### src/rtl/cic_ctrl.sv
// Sequencing controller for the CIC decimator: input/output strobes, decimation
// phase, and clean ratio changes (clear + flush) at decimated-sample boundaries.
module cic_ctrl #(
    parameter int IN_DIV     = 3,
    parameter int R_MAX      = 16,
    parameter int R_DEFAULT  = 8,
    parameter int CLR_CYCLES = 2,
    parameter int FLUSH_OUT  = 2
) (
    input  logic       clk,
    input  logic       rst_n,
    input  logic       en,
    input  logic       cfg_req,
    input  logic [4:0] cfg_R,
    output logic       cfg_ack,
    output logic       cfg_err,
    output logic [4:0] R_out,
    output logic       cic_clr,
    output logic       in_stb,
    output logic       dec_stb,
    output logic       out_valid,
    output logic       busy,
    output logic [4:0] phase
);

    localparam int DIV_W   = (IN_DIV > 1) ? $clog2(IN_DIV) : 1;
    localparam int CLR_W   = (CLR_CYCLES > 1) ? $clog2(CLR_CYCLES) : 1;
    localparam int FLUSH_W = (FLUSH_OUT > 1) ? $clog2(FLUSH_OUT) : 1;

    localparam logic [DIV_W-1:0]   DIV_LAST   = DIV_W'(IN_DIV - 1);
    localparam logic [CLR_W-1:0]   CLR_LAST   = CLR_W'(CLR_CYCLES - 1);
    localparam logic [FLUSH_W-1:0] FLUSH_LAST = FLUSH_W'(FLUSH_OUT - 1);
    localparam logic [4:0]         R_MAX_V    = 5'(R_MAX);

    typedef enum logic [1:0] {IDLE, CLEAR, FLUSH, RUN} state_t;

    state_t             state_q, state_d;
    logic [4:0]         r_q, r_d;
    logic [4:0]         phase_q, phase_d;
    logic [4:0]         pend_r_q, pend_r_d;
    logic [DIV_W-1:0]   div_q, div_d;
    logic [CLR_W-1:0]   clr_q, clr_d;
    logic [FLUSH_W-1:0] flush_q, flush_d;
    logic               pend_q, pend_d;
    logic               ack_q, ack_d;
    logic               err_q, err_d;

    logic running, in_stb_i, dec_stb_i, cfg_legal, cfg_take;

    assign running   = (state_q == FLUSH) || (state_q == RUN);
    assign in_stb_i  = running && (div_q == DIV_LAST);
    assign dec_stb_i = in_stb_i && (phase_q == r_q - 5'd1);
    assign cfg_legal = (cfg_R != 5'd0) && (cfg_R <= R_MAX_V);
    assign cfg_take  = cfg_req && cfg_legal && !pend_q;

    always_ff @(posedge clk or negedge rst_n) begin
        // NOTE: sequential state uses non-blocking assignments only, so every
        // register samples the pre-edge values regardless of statement order.
        if (!rst_n) begin
            state_q  <= IDLE;
            r_q      <= 5'(R_DEFAULT);
            phase_q  <= '0;
            pend_r_q <= '0;
            div_q    <= '0;
            clr_q    <= '0;
            flush_q  <= '0;
            pend_q   <= 1'b0;
            ack_q    <= 1'b0;
            err_q    <= 1'b0;
        end else begin
            state_q  <= state_d;
            r_q      <= r_d;
            phase_q  <= phase_d;
            pend_r_q <= pend_r_d;
            div_q    <= div_d;
            clr_q    <= clr_d;
            flush_q  <= flush_d;
            pend_q   <= pend_d;
            ack_q    <= ack_d;
            err_q    <= err_d;
        end
    end

    always_comb begin
        // NOTE: every signal gets a hold/default value first so no path
        // through the branches below can infer a latch.
        state_d  = state_q;
        r_d      = r_q;
        phase_d  = phase_q;
        pend_r_d = pend_r_q;
        div_d    = div_q;
        clr_d    = clr_q;
        flush_d  = flush_q;
        pend_d   = pend_q;
        ack_d    = 1'b0;
        err_d    = 1'b0;

        // A request left pending when en fell is applied once we sit in IDLE.
        if (state_q == IDLE && pend_q) begin
            r_d    = pend_r_q;
            ack_d  = 1'b1;
            pend_d = 1'b0;
        end

        if (cfg_req && !cfg_take) begin
            err_d = 1'b1;
        end else if (cfg_take) begin
            if (!en || state_q == IDLE || state_q == CLEAR) begin
                r_d   = cfg_R;
                ack_d = 1'b1;
            end else begin
                pend_d   = 1'b1;
                pend_r_d = cfg_R;
            end
        end

        if (!en) begin
            state_d = IDLE;
            div_d   = '0;
            phase_d = '0;
            clr_d   = '0;
            flush_d = '0;
        end else begin
            case (state_q)
                IDLE: begin
                    state_d = CLEAR;
                    clr_d   = '0;
                end
                CLEAR: begin
                    if (cfg_take) begin
                        clr_d = '0;
                    end else if (clr_q == CLR_LAST) begin
                        state_d = FLUSH;
                        clr_d   = '0;
                    end else begin
                        clr_d = clr_q + CLR_W'(1);
                    end
                end
                FLUSH, RUN: begin
                    div_d = in_stb_i ? '0 : div_q + DIV_W'(1);
                    if (in_stb_i)
                        phase_d = dec_stb_i ? 5'd0 : phase_q + 5'd1;
                    // Ratio swap lands on the edge closing a decimated sample.
                    if (dec_stb_i && pend_q) begin
                        r_d     = pend_r_q;
                        ack_d   = 1'b1;
                        pend_d  = 1'b0;
                        state_d = CLEAR;
                        div_d   = '0;
                        phase_d = '0;
                        flush_d = '0;
                        clr_d   = '0;
                    end else if (dec_stb_i && state_q == FLUSH) begin
                        if (flush_q == FLUSH_LAST) begin
                            state_d = RUN;
                            flush_d = '0;
                        end else begin
                            flush_d = flush_q + FLUSH_W'(1);
                        end
                    end
                end
                default: state_d = IDLE;
            endcase
        end
    end

    always_comb begin
        cic_clr   = (state_q == CLEAR);
        in_stb    = in_stb_i;
        dec_stb   = dec_stb_i;
        out_valid = (state_q == RUN) && dec_stb_i;
        busy      = (state_q == CLEAR) || (state_q == FLUSH) || pend_q;
        phase     = phase_q;
        R_out     = r_q;
        cfg_ack   = ack_q;
        cfg_err   = err_q;
    end

endmodule
### config.mk
export PLATFORM = asap7
export DESIGN_NAME = cic_ctrl
export DESIGN_NICKNAME = d
export VERILOG_FILES = /design/src/rtl/cic_ctrl.sv
export SDC_FILE = /design/constraint.sdc
export NUM_CORES = 1
export LEC_CHECK = 0
export BUFFER_PORTS_ARGS = -buffer_cell BUFx4_ASAP7_75t_R
export CORE_ASPECT_RATIO = 0.7
export CORE_MARGIN = 1
export CORE_UTILIZATION = 35
export CORNER = BC
export DETAILED_ROUTE_END_ITERATION = 7
export PLACE_DENSITY = 0.53
export SLEW_MARGIN = 25
export SYNTH_ARGS = -nofsm -noshare
export SYNTH_HDL_FRONTEND = slang
export SYNTH_SLANG_ARGS = --single-unit
### constraint.sdc
# times in ps, capacitances in fF
create_clock -name clk -period 420 [get_ports clk]
set_input_delay 63 -clock clk [delete_from_list [all_inputs] [get_ports clk]]
set_output_delay 63 -clock clk [all_outputs]
set_load 2 [all_outputs]
# --- Yosys cells after proc, flatten, opt, wreduce, memory -nomap -nowiden ---
# Index checks and enable logic that the tools add are counted.
# Widths: inputs -> output; s select.
word_totals:
  register_bits: 24
  elab_cells: 104
op_classes:
  add_sub_neg: 5
  order_cmp: 1
  n_eq_ne: 13
  mux: 48
  n_bitwise: 2
  n_reduce_logical: 25
op_table:
  columns: ["operator", "n"]
  rows:
  - ["$mux 5", 12]
  - ["$mux 1", 24]
  - ["$mux 2", 10]
  - ["$logic_and 1x1->1", 10]
  - ["$ne 4x4->1 const B", 2]
  - ["$eq 2x2->1 const B", 3]
  - ["$ne 3x1->1 const B", 2]
  - ["$ne 3x3->1 const B", 2]
  - ["$pmux 2 s3", 1]
  - ["$add 5x1->5 const B", 1]
  - ["$eq 5x5->1", 1]
  - ["$le 5x5->1 const B", 1]
  - ["$logic_or 1x1->1", 5]
  - ["$reduce_bool 5->1", 1]
  - ["$sub 5x1->5 const B", 1]
  - ["$reduce_and 2->1", 2]
  - ["$reduce_and 4->1", 1]
  - ["$logic_not 1->1", 3]
  - ["$ne 3x2->1 const B", 1]
  - ["$pmux 1 s3", 1]
  - ["$reduce_and 3->1", 1]
  - ["$add 1x1->1 const B", 2]
  - ["$add 2x1->2 const B", 1]
  - ["$eq 2x1->1 const B", 1]
  - ["other kinds (4)", 5]

# --- Logic depth before layout (Yosys ltp) ---
# Gate-level depths: netlist of the first run.
logic_depth:
  word_depth: 10
  ltp_mapped: 8
  ltp_nobuf: 7

# --- Least setup slack after synthesis of the first run ---
# Ideal clock, no wire load.
synth_path:
  kind: "reg2out"
  start: "register r_q[2] (netlist: R_out[2])"
  end: "output out_valid"
  arrival_ps: 175.1
  required_ps: 357.0
  slack_ps: 181.9
  stages_incl_launch_ff: 7
  n_path_buf: 1
  cell_sequence: "DFFASRHQNx1 -> XOR2x1 -> AND5x1 -> OR3x1 -> OA211x2 -> BUFx6f -> AND2x2"
synth_via:
  elab_chain_len: 4
synth_rtl:
  columns: ["element", "line", "text"]
  rows:
  - ["start: declaration", "38", "logic [4:0] r_q, r_d;"]
  - ["start signal: assignment", "61", "r_q <= 5'(R_DEFAULT);"]
  - ["start signal: assignment", "72", "r_q <= r_d;"]
  - ["$sub 5x1->5", "52", "assign dec_stb_i = in_stb_i && (phase_q == r_q - 5'd1);"]
  - ["$eq 5x5->1", "52", null]
  - ["$logic_and 1x1->1", "52", null]
  - ["net dec_stb", "20", "output logic dec_stb,"]
  - ["$logic_and 1x1->1", "171", "out_valid = (state_q == RUN) && dec_stb_i;"]
  - ["end: declaration", "21", "output logic out_valid,"]
# The timed path passes the listed nets, and every way through them passes these cells.

# --- Worst setup path in the final report of the first run ---
layout_path:
  start: "register phase_q[2] (netlist: phase[2])"
  end: "output out_valid"
layout_via:
  elab_chain_len: 3
layout_rtl:
  columns: ["element", "line", "text"]
  rows:
  - ["start: declaration", "39", "logic [4:0] phase_q, phase_d;"]
  - ["start signal: assignment", "73", "phase_q <= phase_d;"]
  - ["$eq 5x5->1", "52", null]
  - ["$logic_and 1x1->1", "52", null]
  - ["$logic_and 1x1->1", "171", null]
# Every way passes these cells.

==> results of run 1 <==
-- worst paths after layout --
kind                                   from          end  cells past startpoint
worst min register to register  pend_r_q[4]  pend_r_q[4]                      1
max in group asynchronous             rst_n     R_out[3]                      1
worst max register to register   state_q[1]     R_out[3]                      6
worst max-delay path               phase[2]    out_valid                      6
min in group clk                pend_r_q[4]  pend_r_q[4]                      1
worst min-delay path                  rst_n  pend_r_q[0]                      1
-- layer usage --
layer | GRT usage, % | routed length [um] | part of all wire (%)
M6 | 0 | 0 | 0
M5 | 1.35 | 14 | 3.4
M3 | 9.69 | 183 | 45
M2 | 12.0 | 184 | 45
M7 | 0 | 0 | 0
M4 | 1.99 | 25 | 6.1
-- where the power goes --
group / switching, mW / total, mW / internal [mW]
clock network: 0.0257 / 0.0356 / 0.00984
logic: 0.0729 / 0.170 / 0.0975
registers: 0.0279 / 0.135 / 0.107
-- Yosys cell counts (2+ instances only) --
| library cell | instances |
|---|---|
| DFFASRHQNx1 | 24 |
| INVx1 | 23 |
| AND2x2 | 12 |
| NAND2x1 | 12 |
| OA21x2 | 12 |
| AND3x1 | 9 |
| AO21x1 | 8 |
| NOR2x1 | 7 |
| XNOR2x2 | 6 |
| AO211x2 | 5 |
| OR3x1 | 5 |
| BUFx2 | 4 |
| OA211x2 | 4 |
| OAI21x1 | 3 |
| AND4x1 | 2 |
| AND5x1 | 2 |
| AO32x1 | 2 |
| BUFx3 | 2 |
| BUFx6f | 2 |
| OR4x1 | 2 |
-- per-stage QoR --
step	cell area, um^2	worst slack (ps)	hold slack (ps)	std cells	utilization (%)
after floorplan	23.0	182	37.2	180	-
after global placement	26.2	151	40.2	245	42.8
after detailed placement	26.2	148	40.2	245	42.8
after CTS	26.4	105	30.2	248	43.2
after global routing	26.4	98.3	29.0	248	43.2
final	26.4	105	28.7	248	43.2
-- sequential cells by signal, indices dropped and copies added, names as in the netlist --
signal	flops
state_q	2
flush_q	1
phase	5
pend_q	1
div_q	2
cfg_ack	1
R_out	5
pend_r_q	5
cfg_err	1
clr_q	1
-- cell families after synthesis --
logic type	share of synthesized area, %
XOR/XNOR	5.96
flip-flops	41.3
other	0.199
buffers and inverters	8.41
AND/OR/NAND/NOR	23.1
AO/OA/AOI/OAI	21.0
-- area by class of cell --
type / count / share of cell area [%]
clock buffer: 3 / 0.827
inverter: 24 / 4.14
multi-input combinational: 100 / 41.7
sequential: 24 / 34.4
tap: 48 / 5.30
tie: 24 / 3.97
timing repair buffer: 25 / 9.65
==> impl_metrics.json, run 1 <==
{
  "grt_usage_pct": 5.13,
  "die_w_um": 11.5,
  "syn_inst": 157,
  "first_pass_iters": 2,
  "critPathBufInv": 1,
  "cts-root-buf": "BUFx2",
  "io_buffers": 25,
  "rows": 24,
  "cp_slowest_cell": "DFFASRHQNx1",
  "hold_viol": 0,
  "multi_input_area_um2": 11.0,
  "hp-class": "in -> async",
  "synthTopCellsByArea": "DFFASRHQNx1, OA21x2, AO211x2, AND2x2, NAND2x1",
  "worst_setup_path_end_kind": "output port",
  "setup_viol": 0,
  "clock_path_buffers": 2,
  "postSynth.asyncResetShare_pct": 100,
  "max_cap_violations": 0,
  "skew_ps": 3.36,
  "critPathArrivalTime_ps": 252,
  "seq_area_um2": 9.10,
  "p_per_area_mw_per_mm2": 12900,
  "yosys.cell_types.count": 31,
  "drc": 0,
  "cpPeakStageDelay_ps": 68,
  "avgSynthCellArea_um2": 0.140,
  "fin_total_pwr_mw": 0.341,
  "cts.hold.buffers_added": 0,
  "p_leak_nw": 13.4,
  "die_y_um": 8.64,
  "ys_seq_elements": 24,
  "synth_top_area_share_pct": 41.3,
  "cts_buffers": 3,
  "worst_pin_slew_ps": 69.4,
  "drv_slew": 0,
  "vias": 1505,
  "peakVddDrop_mv": 2.40,
  "wl_um": 408,
  "synth.largest_area_cell": "DFFASRHQNx1",
  "antenna_left": 0,
  "nets": 211,
  "maxSlewHeadroom_pct": 78.3,
  "start_kind": "register",
  "setup.worst_path.class": "reg -> out",
  "diodes": 0,
  "layout_common_cells": "BUFx4, DFFASRHQNx1, TIEHIx1",
  "ys.flop_type": "DFFASRHQNx1",
  "dieArea_um2": 99.1,
  "synth-seq-area-share_pct": 41.3,
  "required_ps": 357,
  "cp_max_fo": 8,
  "grt_pass1_vias": 1419,
  "fillCellCount": 328,
  "grt_setup_unrepaired": "false",
  "hpwl_um": 311,
  "drive_gt1_share_pct": 36.0,
  "drt_first_iter_violations": 19,
  "ys_warn_count": 1,
  "coreArea_um2": 61.2,
  "overflow": 0,
  "htreeDepth": 1,
  "r2r_setup_slack_ps": 153,
  "via_per_inst": 6.07,
  "clock_sinks": 24,
  "final_common_cell": "BUFx4",
  "cp_top_family": "flip-flops",
  "area_growth_pct": 20.1,
  "post_cts_resized": 0,
  "tns_ps": 0,
  "outcome": "complete, no violations",
  "start_util_pct": 36.0,
  "final.min_clock_period_ps": 315,
  "postCtsSetupRepairBufs": 0,
  "wl_per_cell_um": 1.65,
  "syn-cell-area_um2": 22.0,
  "grt_pass1_wl_um": 665,
  "grt_max_degree": 25,
  "clk_latency_ps": 36,
  "cts_tree": "built",
  "path_clk_slew_ps": 30,
  "finalCritPeriodShare_pct": 74.9,
  "fmax_ghz": 3.18,
  "crit_chain": "XNOR2x1, AND5x1, OR3x1, OA211x2, AND2x2, BUFx4",
  "place_congestion": 0.518,
  "io-pin-count": 26
}
Power figures use the tool's default switching activity.
==> inputs of run 2 (changes only) <==
Clock period 420 ps to 320 ps, I/O delays scaled along.
==> run 2 against run 1 <==
Compared with the run above:
- non-clock buffer count is 1 higher
- critical path depth unchanged
- sequential power rose by 31%
- hold slack worse by 16 ps
- cell area grew 0.99%
- total power up 36%
- highest routed layer unchanged
- global-route usage is 0.11 points higher
- count of clock-buffer cells in the layout grew 1
==> impl_metrics.json, run 2 (same netlist as run 1, synthesis figures left out) <==
{
  "peakVddDrop_mv": 4.16,
  "layout_common_cells": "BUFx4, DFFASRHQNx1, TIEHIx1",
  "io-pin-count": 26,
  "drt_first_iter_violations": 22,
  "first_pass_iters": 4,
  "rows": 24,
  "p_per_area_mw_per_mm2": 17400,
  "final.min_clock_period_ps": 302,
  "hpwl_um": 323,
  "critPathArrivalTime_ps": 254,
  "cts.hold.buffers_added": 0,
  "cts_buffers": 3,
  "skew_ps": 3.45,
  "sw_frac_of_total_pct": 36.3,
  "grt_setup_unrepaired": "false",
  "cts-root-buf": "BUFx2",
  "overflow": 0,
  "hp-class": "in -> async",
  "hold_viol": 0,
  "grt_max_degree": 25,
  "clock_sinks": 24,
  "setup.worst_path.class": "reg -> out",
  "outcome": "complete, no violations",
  "nets": 212,
  "cpPeakStageDelay_ps": 68,
  "grt_pass1_wl_um": 682,
  "grt_pass1_vias": 1441,
  "max_cap_violations": 0,
  "worst_pin_slew_ps": 58.2,
  "wl_per_cell_um": 1.68,
  "cts_tree": "built",
  "fmax_ghz": 3.31,
  "drc": 0,
  "vias": 1477,
  "pwr-share-seq_pct": 38.2,
  "post_cts_resized": 0,
  "drv_slew": 0,
  "required_ps": 272,
  "cp_max_fo": 8,
  "cp_slowest_cell": "DFFASRHQNx1",
  "final_common_cell": "BUFx4",
  "maxSlewHeadroom_pct": 81.8,
  "path_clk_slew_ps": 32,
  "clock_path_buffers": 2,
  "tns_ps": 0,
  "clk_latency_ps": 37,
  "p_comb_share_pct": 48.1,
  "place_congestion": 0.501,
  "drive_gt1_share_pct": 36.6,
  "die_w_um": 11.5,
  "die_y_um": 8.64,
  "area_growth_pct": 21.3,
  "start_kind": "register",
  "dieArea_um2": 99.1,
  "p_leak_nw": 13.7,
  "postLayoutCoreUtil_pct": 43.6,
  "switchingPower_mw": 0.169,
  "htreeDepth": 1,
  "coreArea_um2": 61.2,
  "grt_usage_pct": 5.24,
  "wl_um": 419,
  "crit_chain": "XNOR2x1, AND5x1, OR3x1, OA211x2, AND2x2, BUFx4",
  "postCtsSetupRepairBufs": 0,
  "antenna_left": 0,
  "io_buffers": 25,
  "clkPwrFrac_pct": 13.7,
  "finalCritPeriodShare_pct": 94.5,
  "worst_setup_path_end_kind": "output port",
  "via_per_inst": 5.91,
  "start_util_pct": 36.0,
  "p_int_mw": 0.296,
  "setup_viol": 0,
  "diodes": 0
}
-- run 2: final timing paths --
| path | end | slack [ps] | from | cells after the start |
|---|---|---|---|---|
| worst min-delay path | pend_r_q[0] | 13 | rst_n | 1 |
| max in group asynchronous | R_out[3] | 278 | rst_n | 1 |
| min in group clk | cfg_err | 26 | cfg_req | 2 |
| worst min register to register | pend_r_q[4] | 40 | pend_r_q[4] | 1 |
| worst max register to register | flush_q | 86 | phase[2] | 6 |
| worst max-delay path | out_valid | 18 | phase[2] | 6 |
-- run 2: layout make-up --
type                    count  area, um^2
repair buffers             26        2.64
fillers                   319        34.5
flip-flops and latches     24        9.10
clock buffers               4       0.394
multi-input cells         100        11.0
inverters                  24        1.09
well taps                  48        1.40
tie cells                  24        1.05
-- run 2: per-layer routing --
layer | vias up | part of all wire, % | track usage [%] | routed length [um]
M1 | 583 | - | - | -
M4 | 15 | 6.7 | 2.27 | 28
M3 | 65 | 48 | 10.2 | 200
M2 | 814 | 42 | 11.6 | 175
M5 | 0 | 3.6 | 1.35 | 15
M6 | 0 | 0 | 0 | 0
M7 | - | 0 | 0 | 0
-- run 2: metrics by stage --
stage / instance area (um^2) / total power [mW] / hold slack [ps] / setup WS (ps) / std cells
6_report: 26.7 / 0.464 / 12.6 / 17.6 / 250
5_1_grt: 26.7 / 0.481 / 12.8 / 11.6 / 250
4_1_cts: 26.7 / 0.468 / 13.8 / 17.8 / 250
3_5_place_dp: 26.3 / 0.405 / 39.5 / 64.2 / 246
3_3_place_gp: 26.3 / 0.403 / 39.3 / 68.7 / 246
2_1_floorplan: 23.0 / 0.352 / 22.2 / 96.9 / 180
-- run 2: power groups by stage --
stage | combinational (mW) | clock [mW] | sequential [mW]
after floorplan | 0.180 | 0 | 0.172
after global placement | 0.223 | 0 | 0.179
after detailed placement | 0.225 | 0 | 0.181
after CTS | 0.225 | 0.0650 | 0.178
after global routing | 0.234 | 0.0670 | 0.180
final | 0.224 | 0.0634 | 0.177
-- run 2: worst max-delay path, delay by kind of cell, from the launching register on --
| kind | cells | cell delay (ps) |
|---|---|---|
| AO/OA/AOI/OAI | 1 | 39 |
| buffers and inverters | 1 | 19 |
| AND/OR/NAND/NOR | 3 | 64 |
| XOR/XNOR | 1 | 24 |
| flip-flops | 1 | 68 |
